[src/rtl/fifo_uart_tx.sv]
// Pops nibble pairs from the async FIFO read port and sends each pair as one UART 8N1 byte,
// first nibble in bits [3:0].
module fifo_uart_tx #(
    parameter int unsigned CLKS_PER_BIT = 16
) (
    input  logic       clk,
    input  logic       rst,
    input  logic       fifo_empty,
    input  logic [3:0] fifo_data,
    output logic       fifo_re,
    output logic       tx,
    output logic       busy,
    output logic [7:0] frames_sent
);

    localparam int unsigned CntW = (CLKS_PER_BIT > 1) ? $clog2(CLKS_PER_BIT) : 1;
    localparam logic [CntW-1:0] CntMax = CntW'(CLKS_PER_BIT - 1);

    typedef enum logic [2:0] {
        StIdle,
        StCapLo,
        StNeedHi,
        StCapHi,
        StStart,
        StData,
        StStop
    } state_e;

    state_e          state_q, state_d;
    logic [CntW-1:0] cnt_q, cnt_d;
    logic [2:0]      bit_q, bit_d;
    logic [3:0]      lo_q, lo_d;
    logic [7:0]      shift_q, shift_d;
    logic            tx_q, tx_d;
    logic [7:0]      frames_q, frames_d;
    logic            cnt_done;

    assign cnt_done    = (cnt_q == CntMax);
    assign fifo_re     = ((state_q == StIdle) || (state_q == StNeedHi)) && !fifo_empty && !rst;
    assign busy        = (state_q != StIdle);
    assign tx          = tx_q;
    assign frames_sent = frames_q;

    always_comb begin
        state_d  = state_q;
        bit_d    = bit_q;
        lo_d     = lo_q;
        shift_d  = shift_q;
        tx_d     = 1'b1;
        frames_d = frames_q;
        cnt_d    = '0;

        unique case (state_q)
            StIdle: begin
                if (fifo_re) state_d = StCapLo;
            end
            StCapLo: begin
                lo_d    = fifo_data;
                state_d = StNeedHi;
            end
            StNeedHi: begin
                if (fifo_re) state_d = StCapHi;
            end
            StCapHi: begin
                shift_d = {fifo_data, lo_q};
                tx_d    = 1'b0;
                state_d = StStart;
            end
            StStart: begin
                tx_d = 1'b0;
                if (cnt_done) begin
                    bit_d   = 3'd0;
                    tx_d    = shift_q[0];
                    state_d = StData;
                end
            end
            StData: begin
                // tx is registered, so drive the value for the coming cycle.
                tx_d = shift_q[bit_q];
                if (cnt_done) begin
                    if (bit_q == 3'd7) begin
                        tx_d    = 1'b1;
                        state_d = StStop;
                    end else begin
                        bit_d = bit_q + 3'd1;
                        tx_d  = shift_q[bit_q + 3'd1];
                    end
                end
            end
            StStop: begin
                if (cnt_done) begin
                    frames_d = frames_q + 8'd1;
                    state_d  = StIdle;
                end
            end
            default: state_d = StIdle;
        endcase

        if ((state_q == StStart) || (state_q == StData) || (state_q == StStop)) begin
            cnt_d = (cnt_done || (state_d != state_q)) ? '0 : cnt_q + CntW'(1);
        end
    end

    always_ff @(posedge clk or posedge rst) begin
        if (rst) begin
            state_q  <= StIdle;
            cnt_q    <= '0;
            bit_q    <= 3'd0;
            lo_q     <= 4'd0;
            shift_q  <= 8'd0;
            tx_q     <= 1'b1;
            frames_q <= 8'd0;
        end else begin
            state_q  <= state_d;
            cnt_q    <= cnt_d;
            bit_q    <= bit_d;
            lo_q     <= lo_d;
            shift_q  <= shift_d;
            tx_q     <= tx_d;
            frames_q <= frames_d;
        end
    end

endmodule
[config.mk]
export PLATFORM = asap7
export DESIGN_NAME = fifo_uart_tx
export DESIGN_NICKNAME = d
export VERILOG_FILES = /design/src/rtl/fifo_uart_tx.sv
export SDC_FILE = /design/constraint.sdc
export NUM_CORES = 1
export LEC_CHECK = 0
export ABC_AREA = 1
export BUFFER_PORTS_ARGS = -buffer_cell BUFx2_ASAP7_75t_R
export CAP_MARGIN = 25
export CORE_MARGIN = 1.5
export CORE_UTILIZATION = 45
export CORNER = BC
export CTS_BUF_LIST = BUFx4_ASAP7_75t_R BUFx8_ASAP7_75t_R
export CTS_CLUSTER_SIZE = 25
export DETAILED_ROUTE_END_ITERATION = 8
export GPL_ROUTABILITY_DRIVEN = 0
export PLACE_DENSITY = 0.77
export SLEW_MARGIN = 25
export SYNTH_ARGS = -nofsm -noshare
export SYNTH_HDL_FRONTEND = slang
export SYNTH_SLANG_ARGS = --single-unit
export TNS_END_PERCENT = 10
[constraint.sdc]
# times in ps, capacitances in fF
create_clock -name clk -period 180 [get_ports clk]
set_input_delay 27 -clock clk [delete_from_list [all_inputs] [get_ports clk]]
set_output_delay 27 -clock clk [all_outputs]
set_load 3 [all_outputs]
==> results.md, run 1 <==
* Status: complete, no violations
* Via/cell ratio at 5.38
* Core area at 54.7 um2
* Number of global-route vias before repair at 1,638
* Clock Latency Late Sink at 41 ps
* Worst Path Required at 207 ps
* R2R setup slack at 3 ps
* Top cells by area, synth: DFFASRHQNx1 46%, NOR2x1 9.9%, AO21x1 6.8%
* FP Rows at 27
* Worst Hold Launch: fifo_data[0]
* Crit share post-route at 0.983
* DR vias at 1,689
* Dominant cell type by area after synthesis: DFFASRHQNx1
* Die area at 111 um2
* CTS clock-pin slew for the worst setup and hold paths at 16 ps
* Seq cells post-synth at 31
* Worst EP arrival at 204 ps
* Initial DRC count at 28
* Achievable clock frequency at 5.65 GHz
* Yosys warnings at 1
* Worst r2r src: state_q[2]$_DFF_PP0_
* Total Routed Length at 417 um
* CTS Buf Count at 5
* Final antenna-violating net count at 0
* Fraction of layout cells with a size suffix above 1 at 0.300
* Grt total ovfl at 0
* HPWL after DPL at 317 um
* Synth top area share at 0.457
* Count leader, synth: DFFASRHQNx1
* PD cells at 26,400 mW/mm2
* GRT Util Overall at 0.0501
* Seq/Total Area, Yosys at 0.457
* PortBufs at 17
* Setup Viol. Count Final at 0
* Reg2reg end: frames_sent[7]$_DFFE_PP0P_
* Minimum clock period at 177 ps
* Cells after synthesis at 186
* Predominant post-synthesis flop cell: DFFASRHQNx1
* Crit end category: register
* Setup Crit Path Kind: register to register
* Clock Skew at 2.08 ps
* Critical Path Start Type: register
* Synthesis-to-finish area growth at 25.4%
* Final max-slew violation count at 0
* Least-Margin Pin Slew at 67.7 ps
* Diode count at 0
* RSZ-0062 raised after global routing: false
* Max VDD drop at 5.02 mV
* CTS Sinks at 31
* DIE WIDTH at 10.6 um
* CTS tree: built
* HP Class: input pin to register
* Hold Fails Final Rpt at 0
* Mapped Area at 25.7 um2
* WL per Instance at 1.33 um
* First-pass GRT wire length at 726 um
* Min-Delay Endpoint: lo_q[0]$_DFFE_PP0P_
* CTS root buffer: BUFx4
* Slew HR at 0.788
* Leakage power at 0.0162 uW
* Initial core utilization at 0.469
* # nets final at 266
* Fillers at 298
* Most common library cells after synthesis: 31 x DFFASRHQNx1, 29 x NOR2x1, 27 x INVx1
* Hold path depth at 3
* Fraction of registers with async set/reset at 1.00
* Largest net degree at the start of global routing at 32
* Final core occ at 0.589
* H-tree depth at 2
* Drt drc at 0
* R2R cell count at 6
* Syn_area_per_cell at 0.138 um2
* Chip Height at 10.6 um
* Drt pass-1 iters at 2
* Num ports at 18
* Setup TNS at 0 ps
* CP max FO at 6
* Unique cell type count in the Yosys netlist at 29
* Maximum Capacitance Violations at 0
* Clk buf depth at 2
[worst max-delay path by stage]
stage / endpoint / slack, ps / cells past startpoint / start
after detailed placement: frames_sent[7]$_DFFE_PP0P_ / 6 / 6 / cnt_q[1]$_DFF_PP0_
after global routing: frames_sent[7]$_DFFE_PP0P_ / 0.4 / 6 / state_q[2]$_DFF_PP0_
after floorplan: frames_sent[7]$_DFFE_PP0P_ / 4 / 6 / cnt_q[0]$_DFF_PP0_
after global placement: frames_sent[7]$_DFFE_PP0P_ / 9 / 6 / cnt_q[1]$_DFF_PP0_
after CTS: frames_sent[7]$_DFFE_PP0P_ / 2 / 6 / cnt_q[2]$_DFF_PP0_
final: frames_sent[7]$_DFFE_PP0P_ / 3 / 6 / state_q[2]$_DFF_PP0_
[cell families (layout without fill, tap and decap cells)]
family	after synthesis	in the layout	synth area share
other cells	1	31	0.00170
compound gates	35	35	0.138
buf+inv	35	79	0.0704
xor+xnor	8	8	0.0505
simple gates	76	76	0.281
flops	31	31	0.457
[layer usage]
layer	global-route usage	wire length, um	vias up
M4	0.0189	40	13
M5	0.0176	16	0
M1	-	-	687
M3	0.0969	201	67
M7	0	0	-
M6	0	0	0
M2	0.111	159	922
[stage by stage]
stage / hold slack, ps / power [uW] / std cells / instance area, um2 / setup slack, ps
3_5_place_dp: 43.2 / 665 / 297 / 30.7 / 6.20
2_1_floorplan: 29.9 / 600 / 216 / 27.0 / 3.94
5_1_grt: 9.59 / 883 / 314 / 32.2 / 0.355
3_3_place_gp: 43.0 / 662 / 297 / 30.7 / 8.72
6_report: 10.8 / 850 / 314 / 32.2 / 2.98
4_1_cts: 10.3 / 852 / 311 / 31.9 / 2.44
[cell type report]
cell class	instances	area, um2	share of cell area
repair buffers	40	3.19	0.0991
well taps	54	1.57	0.0489
inverters	31	1.44	0.0448
flip-flops and latches	31	11.8	0.365
clock inverters	3	0.233	0.00724
tie cells	31	1.36	0.0421
clock buffers	5	0.510	0.0158
multi-input cells	119	12.1	0.377
[cell usage in the layout (no fill, tap or decap)]
cell	count
NAND3x1	1
BUFx2	21
AO21x1	20
OR4x1	1
NAND2x1	19
AND3x1	7
INVx4	3
OR3x1	2
AND4x1	1
NAND2x2	4
TIEHIx1	31
AOI21x1	3
AO21x2	1
NOR3x1	1
OA21x2	3
INVx1	27
AOI22x1	1
AOI221x1	1
OAI21x1	6
XOR2x1	1
INVx2	4
XOR2x2	7
BUFx4	5
NOR2x2	4
AND2x2	6
DFFASRHQNx1	31
OR2x2	1
BUFx3	19
NOR2x1	29
[sequential cells by signal, summed over array words and instances (netlist names)]
name and cells:
frames_sent 8, state_q 3, lo_q 4, cnt_q 4
tx 1, bit_q 3, shift_q 8
[where the power goes]
group	leakage, uW	total (uW)	internal [uW]	switching [uW]
clock network	0.000544	175	75.1	100
logic	0.0123	336	155	182
registers	0.00330	339	287	51.6
total	0.0162	850	517	333
[what timing repair did]
item / 4_1_cts / 5_1_grt
setup buffers: 2 / 3
gates resized for setup: 0 / 1
pin swaps: 0 / 4
hold endpoints to repair: 8 / 0
setup endpoints to repair: 2 / 4
hold buffers: 4 / 0
[critical path, stage by stage, from the launching register on]
cell and delay, ps:
DFFASRHQNx1 46, BUFx3 19, OR3x1 19, NOR2x2 18, NAND3x1 22, NOR2x1 11, XOR2x2 25
Note: power is estimated with default switching activity, not from simulation.
==> run 2, diff against run 1 <==
Settings changed: HOLD_SLACK_MARGIN set to 15.0.
==> results.md, run 2 (synthesis results as in run 1) <==
* Worst Path Required at 207 ps (about the same)
* PortBufs at 17 (unchanged)
* Maximum Capacitance Violations at 0 (unchanged)
* R2R setup slack at 3 ps (about the same)
* Status: complete, no violations (unchanged)
* CTS root buffer: BUFx4 (unchanged)
* Fraction of layout cells with a size suffix above 1 at 0.311 (was 0.300)
* Post-place setup slack at 6.20 ps (unchanged)
* Chip Height at 10.6 um (unchanged)
* FP Rows at 27 (unchanged)
* Final setup margin at 3.43 ps (was 2.98 ps)
* Slew HR at 0.787 (was 0.788)
* Reg2reg end: frames_sent[7]$_DFFE_PP0P_ (unchanged)
* CP max FO at 6 (unchanged)
* Minimum clock period at 177 ps (about the same)
* Critical Path Start Type: register (unchanged)
* Least-Margin Pin Slew at 68.2 ps (was 67.7 ps)
* Drt pass-1 iters at 2 (unchanged)
* Initial core utilization at 0.469 (unchanged)
* Die area at 111 um2 (unchanged)
* Drt drc at 0 (unchanged)
* Crit share post-route at 0.981 (was 0.983)
* Commonest non-fill, non-tap cells in the layout: 31 x DFFASRHQNx1, 31 x TIEHIx1, 29 x NOR2x1 (unchanged)
* GRT Util Overall at 0.0506 (was 0.0501)
* First-pass GRT wire length at 734 um (was 726 um)
* CTS clock-pin slew for the worst setup and hold paths at 16 ps (about the same)
* DR vias at 1,718 (was 1,689)
* RSZ-0062 raised after global routing: false (unchanged)
* CTS tree: built (unchanged)
* Clk buf depth at 2 (unchanged)
* Largest net degree at the start of global routing at 32 (unchanged)
* HPWL after DPL at 317 um (unchanged)
* Hold Fails Final Rpt at 0 (unchanged)
* Worst r2r src: state_q[2]$_DFF_PP0_ (unchanged)
* Synthesis-to-finish area growth at 26.5% (was 25.4%)
* CTS Buf Count at 5 (unchanged)
* WL per Instance at 1.32 um (was 1.33 um)
* CTS Sinks at 31 (unchanged)
* M3 WL post-DR at 204 um (was 201 um)
* M4 WL at 37 um (was 40 um)
* Number of global-route vias before repair at 1,673 (was 1,638)
* Total Routed Length at 420 um (was 417 um)
* R2R cell count at 6 (unchanged)
* Crit end category: register (unchanged)
* Clock Skew at 2.13 ps (was 2.08 ps)
* H-tree depth at 2 (unchanged)
* Grt total ovfl at 0 (unchanged)
* Via/cell ratio at 5.40 (was 5.38)
* PD cells at 26,200 mW/mm2 (was 26,400 mW/mm2)
* Num ports at 18 (unchanged)
* DIE WIDTH at 10.6 um (unchanged)
* Leakage power at 0.0163 uW (was 0.0162 uW)
* Initial DRC count at 33 (was 28)
* # nets final at 270 (was 266)
* Worst EP arrival at 204 ps (about the same)
* Setup TNS at 0 ps (unchanged)
* Achievable clock frequency at 5.66 GHz (was 5.65 GHz)
* Clock Latency Late Sink at 41 ps (about the same)
* Max VDD drop at 5.04 mV (was 5.02 mV)
* Diode count at 0 (unchanged)
* Setup Crit Path Kind: register to register (unchanged)
* Wl on M2 at 162 um (was 159 um)
* Final antenna-violating net count at 0 (unchanged)
* Max Used Layer: M5 (unchanged)
* HP Class: input pin to asynchronous set/reset pin (was input pin to register)
* Final max-slew violation count at 0 (unchanged)
* Core area at 54.7 um2 (unchanged)
* Setup Viol. Count Final at 0 (unchanged)
==> run 2: cell count changes in the layout (fill, tap and decap cells not counted), sizes merged <==
cell	change
BUF	+4
==> run 2: what timing repair did <==
item | 4_1_cts | 5_1_grt
endpoints found under the setup margin | 2 | 4
endpoints found under the hold margin | 8 | 0
hold buffers | 8 | 0
pin swaps | 0 | 4
gates resized for setup | 0 | 1
setup buffers | 2 | 3
==> run 2: layer usage <==
metal	up-vias	GRT usage
M5	0	0.0176
M6	0	0
M1	695	-
M3	66	0.0997
M7	-	0
M4	13	0.0189
M2	944	0.110
==> run 2: metrics by stage <==
step                instances  utilization  power, uW  area (um2)  hold slack, ps
floorplan                 216            -        600        27.0            29.9
global placement          297        0.561        662        30.7            43.0
detailed placement        297        0.561        665        30.7            43.2
CTS                       315        0.588        854        32.2            16.7
global route              318        0.594        885        32.5            16.5
finish                    318        0.594        852        32.5            16.6
==> run 2: how the worst max path moves through the flow <==
stage | cells past startpoint | end | from | slack (ps)
final | 6 | frames_sent[7]$_DFFE_PP0P_ | state_q[2]$_DFF_PP0_ | 3
after global routing | 6 | frames_sent[7]$_DFFE_PP0P_ | state_q[2]$_DFF_PP0_ | 0.4
after CTS | 6 | frames_sent[7]$_DFFE_PP0P_ | cnt_q[2]$_DFF_PP0_ | 2
after detailed placement | 6 | frames_sent[7]$_DFFE_PP0P_ | cnt_q[1]$_DFF_PP0_ | 6
after global placement | 6 | frames_sent[7]$_DFFE_PP0P_ | cnt_q[1]$_DFF_PP0_ | 9
after floorplan | 6 | frames_sent[7]$_DFFE_PP0P_ | cnt_q[0]$_DFF_PP0_ | 4
==> run 2: area by class of cell <==
type / count / area (um2)
repair buffers: 44 / 3.48
clock inverters: 3 / 0.233
flip-flops and latches: 31 / 11.8
well taps: 54 / 1.57
multi-input cells: 119 / 12.1
inverters: 31 / 1.44
clock buffers: 5 / 0.510
fillers: 298 / 22.2
tie cells: 31 / 1.36
==> run 2: worst max-delay path, cell delays in order, from the launching register on <==
cell         delay (ps)
DFFASRHQNx1          46
BUFx3                19
OR3x1                19
NOR2x2               18
NAND3x1              22
NOR2x1               11
XOR2x2               25
==> run 2: power breakdown <==
part / internal (uW) / switching, uW
Sequential: 287 / 51.4
Combinational: 156 / 183
Clock: 75.1 / 99.4
==> run 3, diff against run 2 <==
Settings changed: BUFFER_PORTS_ARGS -buffer_cell BUFx2_ASAP7_75t_R to unset, DONT_BUFFER_PORTS set to 1, PLACE_DENSITY 0.77 to 0.72.
Clock period 180 ps to 225 ps, I/O delays scaled along.
==> results.md, run 3 (synthesis results as in run 1) <==
* WL per Instance at 1.42 um (was 1.32 um)
* Initial core utilization at 0.469 (unchanged)
* Cell Chain, Critical Path: AND2x2, AND3x1 (was BUFx3, OR3x1, NOR2x2, NAND3x1, NOR2x1, XOR2x2)
* Top delay family on crit path: flip-flops (was simple AND/OR/NAND/NOR gates)
* Clk buf depth at 2 (unchanged)
* Reg2reg end: frames_sent[7]$_DFFE_PP0P_ (unchanged)
* Via/cell ratio at 5.67 (was 5.40)
* Slew HR at 0.783 (was 0.787)
* CTS tree: built (unchanged)
* Critical Path Start Type: register (unchanged)
* Worst path max stage delay at 58 ps (was 46 ps)
* PD cells at 21,800 mW/mm2 (was 26,200 mW/mm2)
* Max VDD drop at 3.49 mV (was 5.04 mV)
* Core area at 54.7 um2 (unchanged)
* Clock Skew at 2.49 ps (was 2.13 ps)
* Top Usage Layer GRT: M2 (unchanged)
* Clock Latency Late Sink at 42 ps (was 41 ps)
* First-pass GRT wire length at 705 um (was 734 um)
* Largest net degree at the start of global routing at 32 (unchanged)
* Setup Viol. Count Final at 0 (unchanged)
* Post-CTS Resized at 0 (unchanged)
* Setup TNS at 0 ps (unchanged)
* Setup Crit Path Kind: register to output pin (was register to register)
* Fillers at 306 (was 298)
* M2 usage at 0.110 (about the same)
* Initial DRC count at 24 (was 33)
* Final antenna-violating net count at 0 (unchanged)
* Min-Delay Endpoint: lo_q[1]$_DFFE_PP0P_
* Commonest non-fill, non-tap cells in the layout: 31 x DFFASRHQNx1, 31 x TIEHIx1, 29 x NOR2x1 (unchanged)
* Diode count at 0 (unchanged)
* Crit share post-route at 0.836
* Worst path buffer plus inverter count at 0 (was 1)
* M4 usage at 0.0239 (was 0.0189)
* Worst Path Required at 191 ps (was 207 ps)
* Multi-input gate area at 12.1 um2 (about the same)
* Post-place setup slack at 42.1 ps (was 6.20 ps)
* Chip Height at 10.6 um (unchanged)
* PortBufs at 0 (was 17)
* Die area at 111 um2 (unchanged)
* Flip-flop and latch area at 11.8 um2 (unchanged)
* Drt drc at 0 (unchanged)
* CTS root buffer: BUFx4 (unchanged)
* GRT Util Overall at 0.0504 (was 0.0506)
* Worst Hold Launch: fifo_data[1]
* Synthesis-to-finish area growth at 17.4% (was 26.5%)
* HPWL after DPL at 314 um (was 317 um)
* H-tree depth at 2 (unchanged)
* R2R cell count at 6 (unchanged)
* Number of global-route vias before repair at 1,550 (was 1,673)
* Worst r2r src: cnt_q[0]$_DFF_PP0_ (was state_q[2]$_DFF_PP0_)
* Fraction of layout cells with a size suffix above 1 at 0.225 (was 0.311)
* Crit path max-delay cell type: DFFASRHQNx1 (unchanged)
* Worst EP arrival at 154 ps (was 204 ps)
* Least-Margin Pin Slew at 69.4 ps (was 68.2 ps)
* DIE WIDTH at 10.6 um (unchanged)
* Achievable clock frequency at 5.32 GHz
* Total Routed Length at 412 um (was 420 um)
* CTS Buf Count at 5 (unchanged)
* Hold Fails Final Rpt at 0 (unchanged)
* M3 usage at 0.0947 (was 0.0997)
* CTS Sinks at 31 (unchanged)
* HP Class: input pin to register (was input pin to asynchronous set/reset pin)
* R2R setup slack at 39 ps (was 3 ps)
* Maximum Capacitance Violations at 0 (unchanged)
* FP Rows at 27 (unchanged)
* Crit end category: output pin (was register)
* Leakage power at 0.0137 uW (was 0.0163 uW)
* # nets final at 242 (was 270)
* Num ports at 18 (unchanged)
* DR vias at 1,643 (was 1,718)
* Grt total ovfl at 0 (unchanged)
* CP max FO at 7 (was 6)
* Final max-slew violation count at 0 (unchanged)
* Final setup margin at 36.9 ps (was 3.43 ps)
* Status: complete, no violations (unchanged)
* CTS clock-pin slew for the worst setup and hold paths at 17 ps (was 16 ps)
* Hold path depth at 3
* Drt pass-1 iters at 2 (unchanged)
* Minimum clock period at 188 ps
* RSZ-0062 raised after global routing: false (unchanged)
## run 3: changes by cell type in the layout (fill, tap and decap cells not counted)
cell     previous run  this run
BUFx3              19         3
BUFx2              25        13
NAND2x2             4         3
NAND2x1            19        20
## run 3: metal layers
metal / vias up / wire length [um] / share of wire
M1: 639 / - / -
M2: 910 / 155 / 0.38
M3: 81 / 197 / 0.48
M4: 13 / 46 / 0.11
M5: 0 / 13 / 0.032
M6: 0 / 0 / 0
M7: - / 0 / 0
## run 3: worst min-delay path, stage by stage
cell and delay [ps]:
BUFx2 10, BUFx2 13, AO21x1 14
## run 3: worst max path at each step
| stage | start | endpoint | slack (ps) | depth (start not counted) |
|---|---|---|---|---|
| 2_1_floorplan | cnt_q[0]$_DFF_PP0_ | frames_sent[7]$_DFFE_PP0P_ | 49 | 6 |
| 3_3_place_gp | cnt_q[0]$_DFF_PP0_ | frames_sent[7]$_DFFE_PP0P_ | 44 | 6 |
| 3_5_place_dp | cnt_q[0]$_DFF_PP0_ | frames_sent[7]$_DFFE_PP0P_ | 42 | 6 |
| 4_1_cts | state_q[2]$_DFF_PP0_ | fifo_re | 36 | 2 |
| 5_1_grt | state_q[2]$_DFF_PP0_ | fifo_re | 31 | 2 |
| 6_report | state_q[2]$_DFF_PP0_ | fifo_re | 37 | 2 |
## run 3: layout make-up
class / instances / area share
Clock inverter: 3 / 0.00773
Inverter: 31 / 0.0478
Tie cell: 31 / 0.0449
Multi-Input combinational cell: 119 / 0.401
Timing Repair Buffer: 16 / 0.0401
Tap cell: 54 / 0.0522
Clock buffer: 5 / 0.0169
Sequential cell: 31 / 0.390
## run 3: timing repair
| item | CTS | global route |
|---|---|---|
| hold endpoints to repair | 38 | 0 |
| hold buffers | 13 | 0 |
| setup buffers | 0 | 0 |
| endpoints found under the setup margin | 0 | 0 |
## run 3: report_power, final
group	internal (uW)	switching, uW	leakage (uW)
clock network	60.1	80.9	0.000544
registers	230	48.6	0.00330
logic	105	132	0.00982
total	395	261	0.0137
## run 3: per-stage QoR
stage                     cell area, um2  instances  hold WS, ps  utilization  total power, uW
after global placement              28.5        269         36.9        0.520              498
after floorplan                     27.0        216         36.7            -              480
after CTS                           30.2        290         16.1        0.551              658
after detailed placement            28.5        269         37.0        0.520              501
after global routing                30.2        290         15.3        0.551              681
final                               30.2        290         16.3        0.551              656
